File: src/rtl/mem_port_arbiter.sv
// ============================================================================
// mem_port_arbiter
// ----------------------------------------------------------------------------
// Shares one single-ported unified memory between the core's instruction
// fetch port and its data (MA stage) port. One transaction is outstanding at
// a time. The winner's command is registered onto the mem_* outputs and held
// until the memory answers with mem_ready. The read data is then registered
// into the granted port's data output, and that port's ready output pulses
// for one cycle.
//
// Grant policy:
//   default build      : data has fixed priority over fetch. A starvation
//                        counter lets a pending fetch win after
//                        MAX_DATA_GRANTS consecutive data grants.
//   MEM_ARB_ROUND_ROBIN_EN defined
//                      : round robin. When both ports request, the port
//                        not granted last wins. The counter stays at zero.
//
// Ports:
//   clk, rst_n          clock, asynchronous active-low reset
//   clk_en              clock enable; when low, all state and outputs hold
//   inst_rd_en          fetch request
//   inst_addr           fetch byte address
//   inst_data           fetched word (held between transactions)
//   inst_ready          fetch complete, one-cycle pulse
//   data_rd_en          load request
//   data_wr_en          store request (wins if data_rd_en is also high)
//   data_addr           load/store byte address
//   data_wr             store data
//   data_rd_wr_ctrl     access size: 00 byte, 01 half, 10 word
//   data_rd             load data (held between transactions)
//   data_ready          load/store complete, one-cycle pulse
//   mem_rd_en           memory read command
//   mem_wr_en           memory write command
//   mem_addr            memory byte address
//   mem_wdata           memory write data
//   mem_size            memory access size
//   mem_rdata           memory read data, valid while mem_ready is high
//   mem_ready           memory transaction complete
// ============================================================================
module mem_port_arbiter #(
    parameter int ADDR_WIDTH      = 32,
    parameter int DATA_WIDTH      = 32,
    parameter int MAX_DATA_GRANTS = 4
) (
    input  logic                  clk,
    input  logic                  rst_n,
    input  logic                  clk_en,

    input  logic                  inst_rd_en,
    input  logic [ADDR_WIDTH-1:0] inst_addr,
    output logic [DATA_WIDTH-1:0] inst_data,
    output logic                  inst_ready,

    input  logic                  data_rd_en,
    input  logic                  data_wr_en,
    input  logic [ADDR_WIDTH-1:0] data_addr,
    input  logic [DATA_WIDTH-1:0] data_wr,
    input  logic [1:0]            data_rd_wr_ctrl,
    output logic [DATA_WIDTH-1:0] data_rd,
    output logic                  data_ready,

    output logic                  mem_rd_en,
    output logic                  mem_wr_en,
    output logic [ADDR_WIDTH-1:0] mem_addr,
    output logic [DATA_WIDTH-1:0] mem_wdata,
    output logic [1:0]            mem_size,
    input  logic [DATA_WIDTH-1:0] mem_rdata,
    input  logic                  mem_ready
);

    localparam logic [1:0] ST_IDLE      = 2'd0;
    localparam logic [1:0] ST_INST_BUSY = 2'd1;
    localparam logic [1:0] ST_DATA_BUSY = 2'd2;

    localparam logic       GRANT_INST   = 1'b0;
    localparam logic       GRANT_DATA   = 1'b1;

    localparam logic [1:0] SIZE_WORD    = 2'b10;

`ifndef MEM_ARB_ROUND_ROBIN_EN
    localparam logic [3:0] MAX_CNT      = 4'(MAX_DATA_GRANTS);
`endif

    logic [1:0]            state_q,      state_d;
    logic [3:0]            starve_cnt_q, starve_cnt_d;
    logic                  last_grant_q, last_grant_d;

    logic                  mem_rd_en_q,  mem_rd_en_d;
    logic                  mem_wr_en_q,  mem_wr_en_d;
    logic [ADDR_WIDTH-1:0] mem_addr_q,   mem_addr_d;
    logic [DATA_WIDTH-1:0] mem_wdata_q,  mem_wdata_d;
    logic [1:0]            mem_size_q,   mem_size_d;

    logic [DATA_WIDTH-1:0] inst_data_q,  inst_data_d;
    logic                  inst_ready_q, inst_ready_d;
    logic [DATA_WIDTH-1:0] data_rd_q,    data_rd_d;
    logic                  data_ready_q, data_ready_d;

    logic                  data_req;
    logic                  grant_inst;
    logic                  grant_data;
    logic [3:0]            starve_cnt_next;

    // Decide which port would win if the FSM were in IDLE this cycle. The
    // result is only acted on in IDLE, so the BUSY states ignore requests.
    always_comb begin
        data_req        = data_rd_en | data_wr_en;
        grant_inst      = 1'b0;
        grant_data      = 1'b0;
        starve_cnt_next = starve_cnt_q;
`ifdef MEM_ARB_ROUND_ROBIN_EN
        if (inst_rd_en && data_req) begin
            if (last_grant_q == GRANT_DATA) begin
                grant_inst = 1'b1;
            end else begin
                grant_data = 1'b1;
            end
        end else begin
            grant_inst = inst_rd_en;
            grant_data = data_req;
        end
        starve_cnt_next = 4'd0;
`else
        // A pending fetch overrides data priority once the counter reaches
        // the limit.
        if (inst_rd_en && (!data_req || (starve_cnt_q == MAX_CNT))) begin
            grant_inst = 1'b1;
        end else begin
            grant_data = data_req;
        end

        // The counter counts only data grants that made a fetch wait. It
        // saturates at the limit.
        if (grant_inst) begin
            starve_cnt_next = 4'd0;
        end else if (grant_data) begin
            if (!inst_rd_en) begin
                starve_cnt_next = 4'd0;
            end else if (starve_cnt_q != MAX_CNT) begin
                starve_cnt_next = starve_cnt_q + 4'd1;
            end
        end
`endif
    end

    // Next-state logic. When clk_en is low, every register keeps its value,
    // including the ready pulses and the mem_ready sampling.
    always_comb begin
        state_d      = state_q;
        starve_cnt_d = starve_cnt_q;
        last_grant_d = last_grant_q;
        mem_rd_en_d  = mem_rd_en_q;
        mem_wr_en_d  = mem_wr_en_q;
        mem_addr_d   = mem_addr_q;
        mem_wdata_d  = mem_wdata_q;
        mem_size_d   = mem_size_q;
        inst_data_d  = inst_data_q;
        inst_ready_d = inst_ready_q;
        data_rd_d    = data_rd_q;
        data_ready_d = data_ready_q;

        if (clk_en) begin
            inst_ready_d = 1'b0;
            data_ready_d = 1'b0;

            case (state_q)
                ST_IDLE: begin
                    // mem_ready seen here belongs to no transaction and is
                    // ignored.
                    starve_cnt_d = starve_cnt_next;
                    mem_rd_en_d  = 1'b0;
                    mem_wr_en_d  = 1'b0;
                    if (grant_data) begin
                        // A store wins if load and store are both asserted.
                        mem_rd_en_d  = ~data_wr_en;
                        mem_wr_en_d  = data_wr_en;
                        mem_addr_d   = data_addr;
                        mem_wdata_d  = data_wr;
                        mem_size_d   = data_rd_wr_ctrl;
                        last_grant_d = GRANT_DATA;
                        state_d      = ST_DATA_BUSY;
                    end else if (grant_inst) begin
                        mem_rd_en_d  = 1'b1;
                        mem_addr_d   = inst_addr;
                        mem_wdata_d  = '0;
                        mem_size_d   = SIZE_WORD;
                        last_grant_d = GRANT_INST;
                        state_d      = ST_INST_BUSY;
                    end
                end

                ST_INST_BUSY: begin
                    if (mem_ready) begin
                        mem_rd_en_d  = 1'b0;
                        mem_wr_en_d  = 1'b0;
                        inst_data_d  = mem_rdata;
                        inst_ready_d = 1'b1;
                        state_d      = ST_IDLE;
                    end
                end

                ST_DATA_BUSY: begin
                    if (mem_ready) begin
                        // A store completes without changing data_rd.
                        if (!mem_wr_en_q) begin
                            data_rd_d = mem_rdata;
                        end
                        mem_rd_en_d  = 1'b0;
                        mem_wr_en_d  = 1'b0;
                        data_ready_d = 1'b1;
                        state_d      = ST_IDLE;
                    end
                end

                default: begin
                    mem_rd_en_d = 1'b0;
                    mem_wr_en_d = 1'b0;
                    state_d     = ST_IDLE;
                end
            endcase
        end
    end

    // State and output registers. Reset drops any command in flight at once,
    // and no ready pulse is issued for it.
    always_ff @(posedge clk or negedge rst_n) begin
        if (!rst_n) begin
            state_q      <= ST_IDLE;
            starve_cnt_q <= 4'd0;
            last_grant_q <= GRANT_DATA;
            mem_rd_en_q  <= 1'b0;
            mem_wr_en_q  <= 1'b0;
            mem_addr_q   <= '0;
            mem_wdata_q  <= '0;
            mem_size_q   <= 2'b00;
            inst_data_q  <= '0;
            inst_ready_q <= 1'b0;
            data_rd_q    <= '0;
            data_ready_q <= 1'b0;
        end else begin
            state_q      <= state_d;
            starve_cnt_q <= starve_cnt_d;
            last_grant_q <= last_grant_d;
            mem_rd_en_q  <= mem_rd_en_d;
            mem_wr_en_q  <= mem_wr_en_d;
            mem_addr_q   <= mem_addr_d;
            mem_wdata_q  <= mem_wdata_d;
            mem_size_q   <= mem_size_d;
            inst_data_q  <= inst_data_d;
            inst_ready_q <= inst_ready_d;
            data_rd_q    <= data_rd_d;
            data_ready_q <= data_ready_d;
        end
    end

    assign mem_rd_en  = mem_rd_en_q;
    assign mem_wr_en  = mem_wr_en_q;
    assign mem_addr   = mem_addr_q;
    assign mem_wdata  = mem_wdata_q;
    assign mem_size   = mem_size_q;
    assign inst_data  = inst_data_q;
    assign inst_ready = inst_ready_q;
    assign data_rd    = data_rd_q;
    assign data_ready = data_ready_q;

endmodule

File: config.mk
export PLATFORM = ihp-sg13g2
export DESIGN_NAME = mem_port_arbiter
export DESIGN_NICKNAME = d
export VERILOG_FILES = /design/src/rtl/mem_port_arbiter.sv
export SDC_FILE = /design/constraint.sdc
export NUM_CORES = 1
export LEC_CHECK = 0
export BUFFER_PORTS_ARGS = -buffer_cell sg13g2_buf_2
export CAP_MARGIN = 20
export CORE_MARGIN = 20
export CORE_UTILIZATION = 47
export DETAILED_ROUTE_END_ITERATION = 8
export PLACE_DENSITY = 0.86
export REMOVE_ABC_BUFFERS = 1
export SETUP_SLACK_MARGIN = 0.05
export SLEW_MARGIN = 10
export SYNTH_ARGS = -nofsm -noshare
export SYNTH_HDL_FRONTEND = slang
export SYNTH_SLANG_ARGS = --single-unit
File: constraint.sdc
create_clock -name clk -period 1.2 [get_ports clk]
set_input_delay 0.06 -clock clk [delete_from_list [all_inputs] [get_ports clk]]
set_output_delay 0.06 -clock clk [all_outputs]
set_load 0.02 [all_outputs]
==> metrics.csv, run 1 <==
stage,metric,value,unit
outcome,status,finished with violations,
outcome,failing checks,fanout limit,
die,die area,38200,um2
worst_setup_path,Buf/Inv on CP,3,
global_route,grt total ovfl,0,
sta,final hold vios,0,
yosys,Netlist cell types,30,
clock_network,CTS Sinks,140,
global_route,vias in the first global route,6739,
yosys,Syn Inst Count,568,
clock_network,CTS tree,built,
worst_setup_path,"Cell Chain, Critical Path",nor2_2 > nand3_1 > buf_4 > buf_4 > buf_1 > a21oi_1 > a22oi_1,
route,final wirelength,42600,um
route,Antenna Nets Post-Route,0,
clock_network,"Clk Latency, worst-skew pair",0.38,ns
die,Die X-Extent,195,um
sta,fmax,867,MHz
place,cell total after placement,889,
sta,min Tclk post-route,1.15,ns
route,Via density,6.46,
sta,final slew viol count,0,
layout,Layout Cell Area excl Fill,18000,um2
route,Initial DRC Count,714,
sta,max_slew headroom,0.881,
power_and_ir_drop,worst vdd rail ir drop,16.4,mV
die,Initial Util,0.484,
worst_setup_path,CP Max Fanout,8,
layout,Inserted Diodes,0,
worst_setup_path,Crit-path slowest cell,dfrbpq_1,
yosys,Synth Cell Area,11300,um2
layout,share of cells above drive strength 1,0.343,
place,gp weighted congestion,0.652,
worst_setup_path,Reg2Reg Setup Slack,0.05,ns
yosys,"Seq/Total Area, Yosys",0.605,
worst_setup_path,CP top delay family,buffers and inverters,
job,Max Cap Violations,0,
route,Metal4 WL,4570,um
clock_network,Clock Tree Root,buf_8,
yosys,Compound-Gate Fraction of Synth Area,0.122,
die,row cnt,40,
global_route,largest net degree at the start of global routing,17,
layout,Post-Layout Cell Count,1095,
sta,RSZ-0062 raised after global routing,yes,
die,TAP cells,0,
global_route,GRT Total Usage,0.144,
worst_setup_path,Worst EP arrival,1.39,ns
sta,max-fanout violation count,1,
route,DRC,0,
yosys,synthesized area per cell,20.0,um2
route,DRT Pass-1 Iters,5,
hold_path,Min-Delay Path Class,input port to flip-flop,
sta,setup violators final,0,
global_route,first-pass GRT wire length,59600,um
route,via count,7077,
yosys,ys flop type,dfrbpq_1,
route,DR WL Metal3,17000,um
sta,final setup skew,0.0234,ns
place,port buffer count,270,
power_and_ir_drop,power per cell area,1230,nW/um2
worst_setup_path,crit start category,flip-flop,
place,HPWL after DPL,23700,um
clock_network,H-tree Lvls,5,
yosys,XOR/XNOR Fraction of Synth Area,0.00128,
layout,"Area growth, synth to finish",59.0,%
route,routed length per instance,38.9,um
die,I/O pins,271,
die,Core Footprint,23400,um2
worst_setup_path,CP most frequent cell,buf_4,
global_route,initial antenna violation count,0,
die,overall die height,195,um
route,Metal2 wire length,21000,um
clock_network,total CTS buffers,49,
place,Area after DPL,14100,um2
yosys,simple-gate area share of the yosys netlist,0.0975,
layout,fin nets,1222,
worst_setup_path,slowest cell delay on critical path,0.23,ns
worst_setup_path,critical path data required time,1.44,ns
clock_network,Clock transition at path regs,0.03,ns
yosys,main combinational cell family by area after synthesis,compound AO/OA/AOI/OAI gates,
clock_network,deepest clock path buffer count,3,
worst_setup_path,Worst Setup End Kind,flip-flop,
sta,final worst-path cycle share,0.961,
power_and_ir_drop,Static Leak,559,nW
sta,actual slew at the worst max-slew pin,0.299,ns
worst_setup_path,Setup CP Type,flip-flop to flip-flop,
yosys,synthesis warning total,1,
yosys,mux contribution to synthesized area,0.104,
yosys,#FFs+latches synth,140,
## worst register-to-register path, stage delays in order (launching register included)
cell and delay [ns]:
dfrbpq_1 0.23, nor2_2 0.10, nand3_1 0.12, buf_4 0.11
buf_4 0.10, buf_1 0.14, a21oi_1 0.12, a22oi_1 0.11
## report_power, final
group | total [W] | switching, W | internal, W
Clock | 0.00594 | 0.00195 | 0.00398
Sequential | 0.0102 | 0.000990 | 0.00923
Combinational | 0.00610 | 0.00350 | 0.00260
Total | 0.0223 | 0.00644 | 0.0158
## cell type report
type / instances / area [um2]
clock buffer: 49 / 1500
clock inverter: 12 / 65.3
fill: 772 / 5410
inverter: 38 / 209
multi-input combinational: 345 / 3720
sequential: 140 / 6860
timing repair buffer: 511 / 5670
## per-stage QoR
stage	util	setup WS (ns)	hold slack, ns	power (W)	setup TNS, ns
after floorplan	-	-1.59	0.141	0.0127	-107.05
after global placement	0.600	0.0804	0.231	0.0152	0
after detailed placement	0.600	0.0360	0.234	0.0153	0
after CTS	0.763	0.0575	0.0616	0.0216	0
after global routing	0.769	-0.0135	0.128	0.0229	-0.0135
final	0.769	0.0468	0.0884	0.0223	0
## synth_stat cells (all sizes together), types with 2 or more instances
library cell | n | area [um2]
or2 | 3 | 27.2
buf | 45 | 582
o21ai | 75 | 680
nor2b | 2 | 18.1
a21oi | 37 | 336
and2 | 33 | 299
mux2 | 65 | 1180
a22oi | 32 | 347
nand4 | 2 | 21.8
nand2 | 72 | 526
nor3 | 2 | 18.1
nand3 | 3 | 27.2
nor2 | 5 | 43.5
nand2b | 4 | 36.3
nor4 | 3 | 32.7
dfrbpq | 140 | 6860
a21o | 2 | 25.4
inv | 38 | 209
## cell families (layout without fill, tap and decap cells)
| family | Yosys count | count (layout) |
|---|---|---|
| XOR/XNOR | 1 | 1 |
| AND/OR/NAND/NOR | 133 | 133 |
| flip-flops | 140 | 140 |
| multiplexers | 65 | 65 |
| AO/OA/AOI/OAI | 146 | 146 |
| buffers and inverters | 83 | 610 |
## flip-flops by register name (all words and copies together), names as in the netlist
signal,count
starve_cnt_q,4
data_ready,1
inst_ready,1
mem_size,2
state_q,2
mem_rd_en,1
inst_data,32
mem_wr_en,1
data_rd,32
mem_addr,32
mem_wdata,32
## cells in the final DEF, fill, tap and decap left out, types with 2 or more instances in the layout
| master | Yosys | routed |
|---|---|---|
| a21o_1 | 2 | 2 |
| a21oi_1 | 37 | 37 |
| a22oi_1 | 32 | 32 |
| and2_1 | 33 | 33 |
| buf_1 | 8 | 59 |
| buf_16 | 0 | 16 |
| buf_2 | 19 | 299 |
| buf_4 | 8 | 10 |
| buf_8 | 10 | 40 |
| dfrbpq_1 | 140 | 139 |
| dlygate4sd3_1 | 0 | 136 |
| inv_1 | 37 | 49 |
| mux2_1 | 64 | 64 |
| nand2_1 | 71 | 71 |
| nand2b_1 | 4 | 3 |
| nand3_1 | 3 | 3 |
| nand4_1 | 2 | 2 |
| nor2_1 | 3 | 2 |
| nor2_2 | 2 | 3 |
| nor2b_1 | 2 | 2 |
| nor4_1 | 3 | 2 |
| o21ai_1 | 75 | 75 |
| or2_1 | 3 | 3 |
## final timing paths
kind                                            from                     endpoint  depth (start not counted)
min reg2reg                mem_wdata[13]$_DFFE_PN0P_    mem_wdata[13]$_DFFE_PN0P_                          2
min in group asynchronous                      rst_n       inst_ready$_DFFE_PN0P_                          2
max in group asynchronous                      rst_n      mem_addr[0]$_DFFE_PN0P_                          5
min                                       data_rd_en  starve_cnt_q[3]$_DFFE_PN0P_                          3
max reg2reg                   state_q[0]$_DFFE_PN0P_     mem_addr[28]$_DFFE_PN0P_                          7
max                           state_q[0]$_DFFE_PN0P_     mem_addr[28]$_DFFE_PN0P_                          7
## what timing repair did
item,4_1_cts,5_1_grt
hold buffers,136,0
pin swaps,2,3
cloned,0,0
setup buffers,1,8
resized for setup,3,15
setup endpoints to repair,13,58
hold endpoints to repair,138,0
## routing by layer
metal | track usage | share of wire | vias to the layer above
Metal5 | 0.000363 | 0.00096 | -
Metal4 | 0.0246 | 0.11 | 8
Metal3 | 0.198 | 0.40 | 557
Metal2 | 0.378 | 0.49 | 3415
Metal1 | - | - | 3097
Note: power is estimated with default switching activity, not from simulation.
==> inputs of run 2 (changes only) <==
- CORE_UTILIZATION: 47 -> 50
- PLACE_DENSITY: 0.86 -> 0.9
==> run 2 against run 1 <==
  * The run still ends with fanout limit unresolved
  * Routed wire length decreased by 11%
  * Register-to-register slack improved by 0.03 ns
  * Power decreased by 1.9%
  * Worst setup slack improved by 0.035 ns
  * Via count decreased by 4.4%
  * Combinational power decreased by 3%
  * Critical path depth decreased by 1
  * Utilization increased by 4.2 points
  * Design area decreased by 0.37%
==> metrics.csv, run 2 (synthesis results as in run 1) <==
stage,metric,value,unit
layout,layout filler cell count,707,
clock_network,"Clk Latency, worst-skew pair",0.37,ns
hold_path,Min-Delay Path Class,input port to flip-flop,
sta,max-fanout violation count,1,
layout,share of cells above drive strength 1,0.341,
worst_setup_path,Worst EP arrival,1.34,ns
place,port buffer count,270,
layout,"most common cell after layout, fill and taps aside",buf_2,
place,"worst slack, placed",-0.242,ns
sta,actual slew at the worst max-slew pin,0.278,ns
worst_setup_path,FF-to-FF path depth,6,
sta,final setup skew,0.0104,ns
outcome,status,finished with violations,
die,TAP cells,0,
route,Via density,6.19,
outcome,failing checks,fanout limit,
die,overall die height,191,um
layout,Inserted Diodes,0,
worst_setup_path,Worst Setup End Kind,flip-flop,
sta,final slew viol count,0,
global_route,first-pass GRT wire length,53900,um
route,DRC,0,
sta,fmax,894,MHz
place,cell total after placement,894,
clock_network,CTS tree,built,
power_and_ir_drop,total power,0.0218,W
worst_setup_path,crit start category,flip-flop,
global_route,GRT Total Usage,0.134,
global_route,initial antenna violation count,0,
sta,Final Worst Setup Slack,0.0815,ns
route,via count,6765,
sta,sum of negative setup slack,0,ns
clock_network,Clock Tree Root,buf_8,
global_route,vias in the first global route,6646,
clock_network,CTS Sinks,140,
worst_setup_path,CP Max Fanout,7,
sta,max_slew headroom,0.889,
route,final wirelength,37900,um
layout,"Area growth, synth to finish",58.4,%
layout,Final Core Density,0.811,
clock_network,total CTS buffers,49,
die,die area,36300,um2
worst_setup_path,critical path data required time,1.42,ns
worst_setup_path,Crit-path slowest cell,dfrbpq_1,
layout,"commonest non-fill, non-tap cells in the layout","buf_2 (297), dfrbpq_1 (137), dlygate4sd3_1 (131)",
place,HPWL after DPL,22900,um
route,Antenna Nets Post-Route,0,
power_and_ir_drop,Static Leak,477,nW
power_and_ir_drop,worst vdd rail ir drop,14.9,mV
global_route,largest net degree at the start of global routing,17,
clock_network,deepest clock path buffer count,3,
die,row cnt,39,
sta,final worst-path cycle share,0.932,
worst_setup_path,Setup CP Type,flip-flop to flip-flop,
sta,final hold vios,0,
place,gp weighted congestion,0.603,
power_and_ir_drop,power per cell area,1220,nW/um2
layout,fin nets,1220,
clock_network,H-tree Lvls,5,
die,I/O pins,271,
die,Core Footprint,22100,um2
sta,min Tclk post-route,1.12,ns
clock_network,Clock transition at path regs,0.03,ns
route,routed length per instance,34.7,um
global_route,grt total ovfl,0,
sta,setup violators final,0,
job,Max Cap Violations,0,
hold_path,hold depth,4,
route,DRT Pass-1 Iters,5,
die,Initial Util,0.512,
route,Initial DRC Count,514,
layout,Post-Layout Cell Count,1093,
sta,RSZ-0062 raised after global routing,yes,
worst_setup_path,slowest cell delay on critical path,0.20,ns
die,Die X-Extent,191,um
worst_setup_path,"Cell Chain, Critical Path",inv_1 > nand4_1 > buf_4 > buf_1 > a21oi_1 > a22oi_1,
run 2: cell types whose count changed in the layout (fill, tap and decap cells not counted), sizes merged:
cell / delta
buf: +3
dlygate4sd3: -5
run 2: through the flow:
step,hold WS [ns],cell area [um2]
global placement,0.229,14100
floorplan,0.141,10800
global route,0.00220,18000
finish,0.00813,18000
CTS,0.000132,17900
detailed placement,0.234,14100
run 2: final cells by class:
cell class / count / area (um2) / area share
Clock inverter: 12 / 65.3 / 0.00364
Inverter: 38 / 209 / 0.0116
Sequential cell: 140 / 6860 / 0.382
Timing Repair Buffer: 509 / 5630 / 0.313
Clock buffer: 49 / 1500 / 0.0837
Multi-Input combinational cell: 345 / 3690 / 0.206
run 2: power by group:
part / switching [W] / internal [W]
clock network: 0.00178 / 0.00398
logic: 0.00334 / 0.00260
registers: 0.000909 / 0.00924
total: 0.00603 / 0.0158
run 2: repair_timing:
action / in CTS / in global routing
setup buffers: 1 / 7
hold buffers: 131 / 0
gates resized for setup: 3 / 21
endpoints found under the setup margin: 17 / 78
gates cloned: 0 / 0
hold endpoints to repair: 137 / 0
pin swaps: 1 / 5
run 2: routing by layer:
metal | share of wire | wire length (um) | track usage | up-vias
Metal1 | - | - | - | 3090
Metal2 | 0.50 | 19100 | 0.353 | 3252
Metal3 | 0.41 | 15500 | 0.188 | 411
Metal4 | 0.085 | 3230 | 0.0157 | 12
Metal5 | 0.0025 | 94 | 0.000772 | -
run 2: worst paths after layout:
| kind | from | endpoint | slack, ns |
|---|---|---|---|
| worst max-delay path | starve_cnt_q[0]$_DFFE_PN0P_ | mem_addr[18]$_DFFE_PN0P_ | 0.08 |
| worst min-delay path | data_addr[27] | mem_addr[27]$_DFFE_PN0P_ | 0.008 |
| worst max register to register | starve_cnt_q[0]$_DFFE_PN0P_ | mem_addr[18]$_DFFE_PN0P_ | 0.08 |
| worst min register to register | mem_wdata[26]$_DFFE_PN0P_ | mem_wdata[26]$_DFFE_PN0P_ | 0.28 |
| max in group asynchronous | rst_n | data_rd[5]$_DFFE_PN0P_ | 0.31 |
| min in group asynchronous | rst_n | data_rd[25]$_DFFE_PN0P_ | 0.34 |
run 2: critical path: cells and delay by family (launching register included):
| family | cells | cell delay [ns] |
|---|---|---|
| AO/OA/AOI/OAI | 2 | 0.23 |
| buffers and inverters | 3 | 0.37 |
| flip-flops | 1 | 0.20 |
| AND/OR/NAND/NOR | 1 | 0.19 |
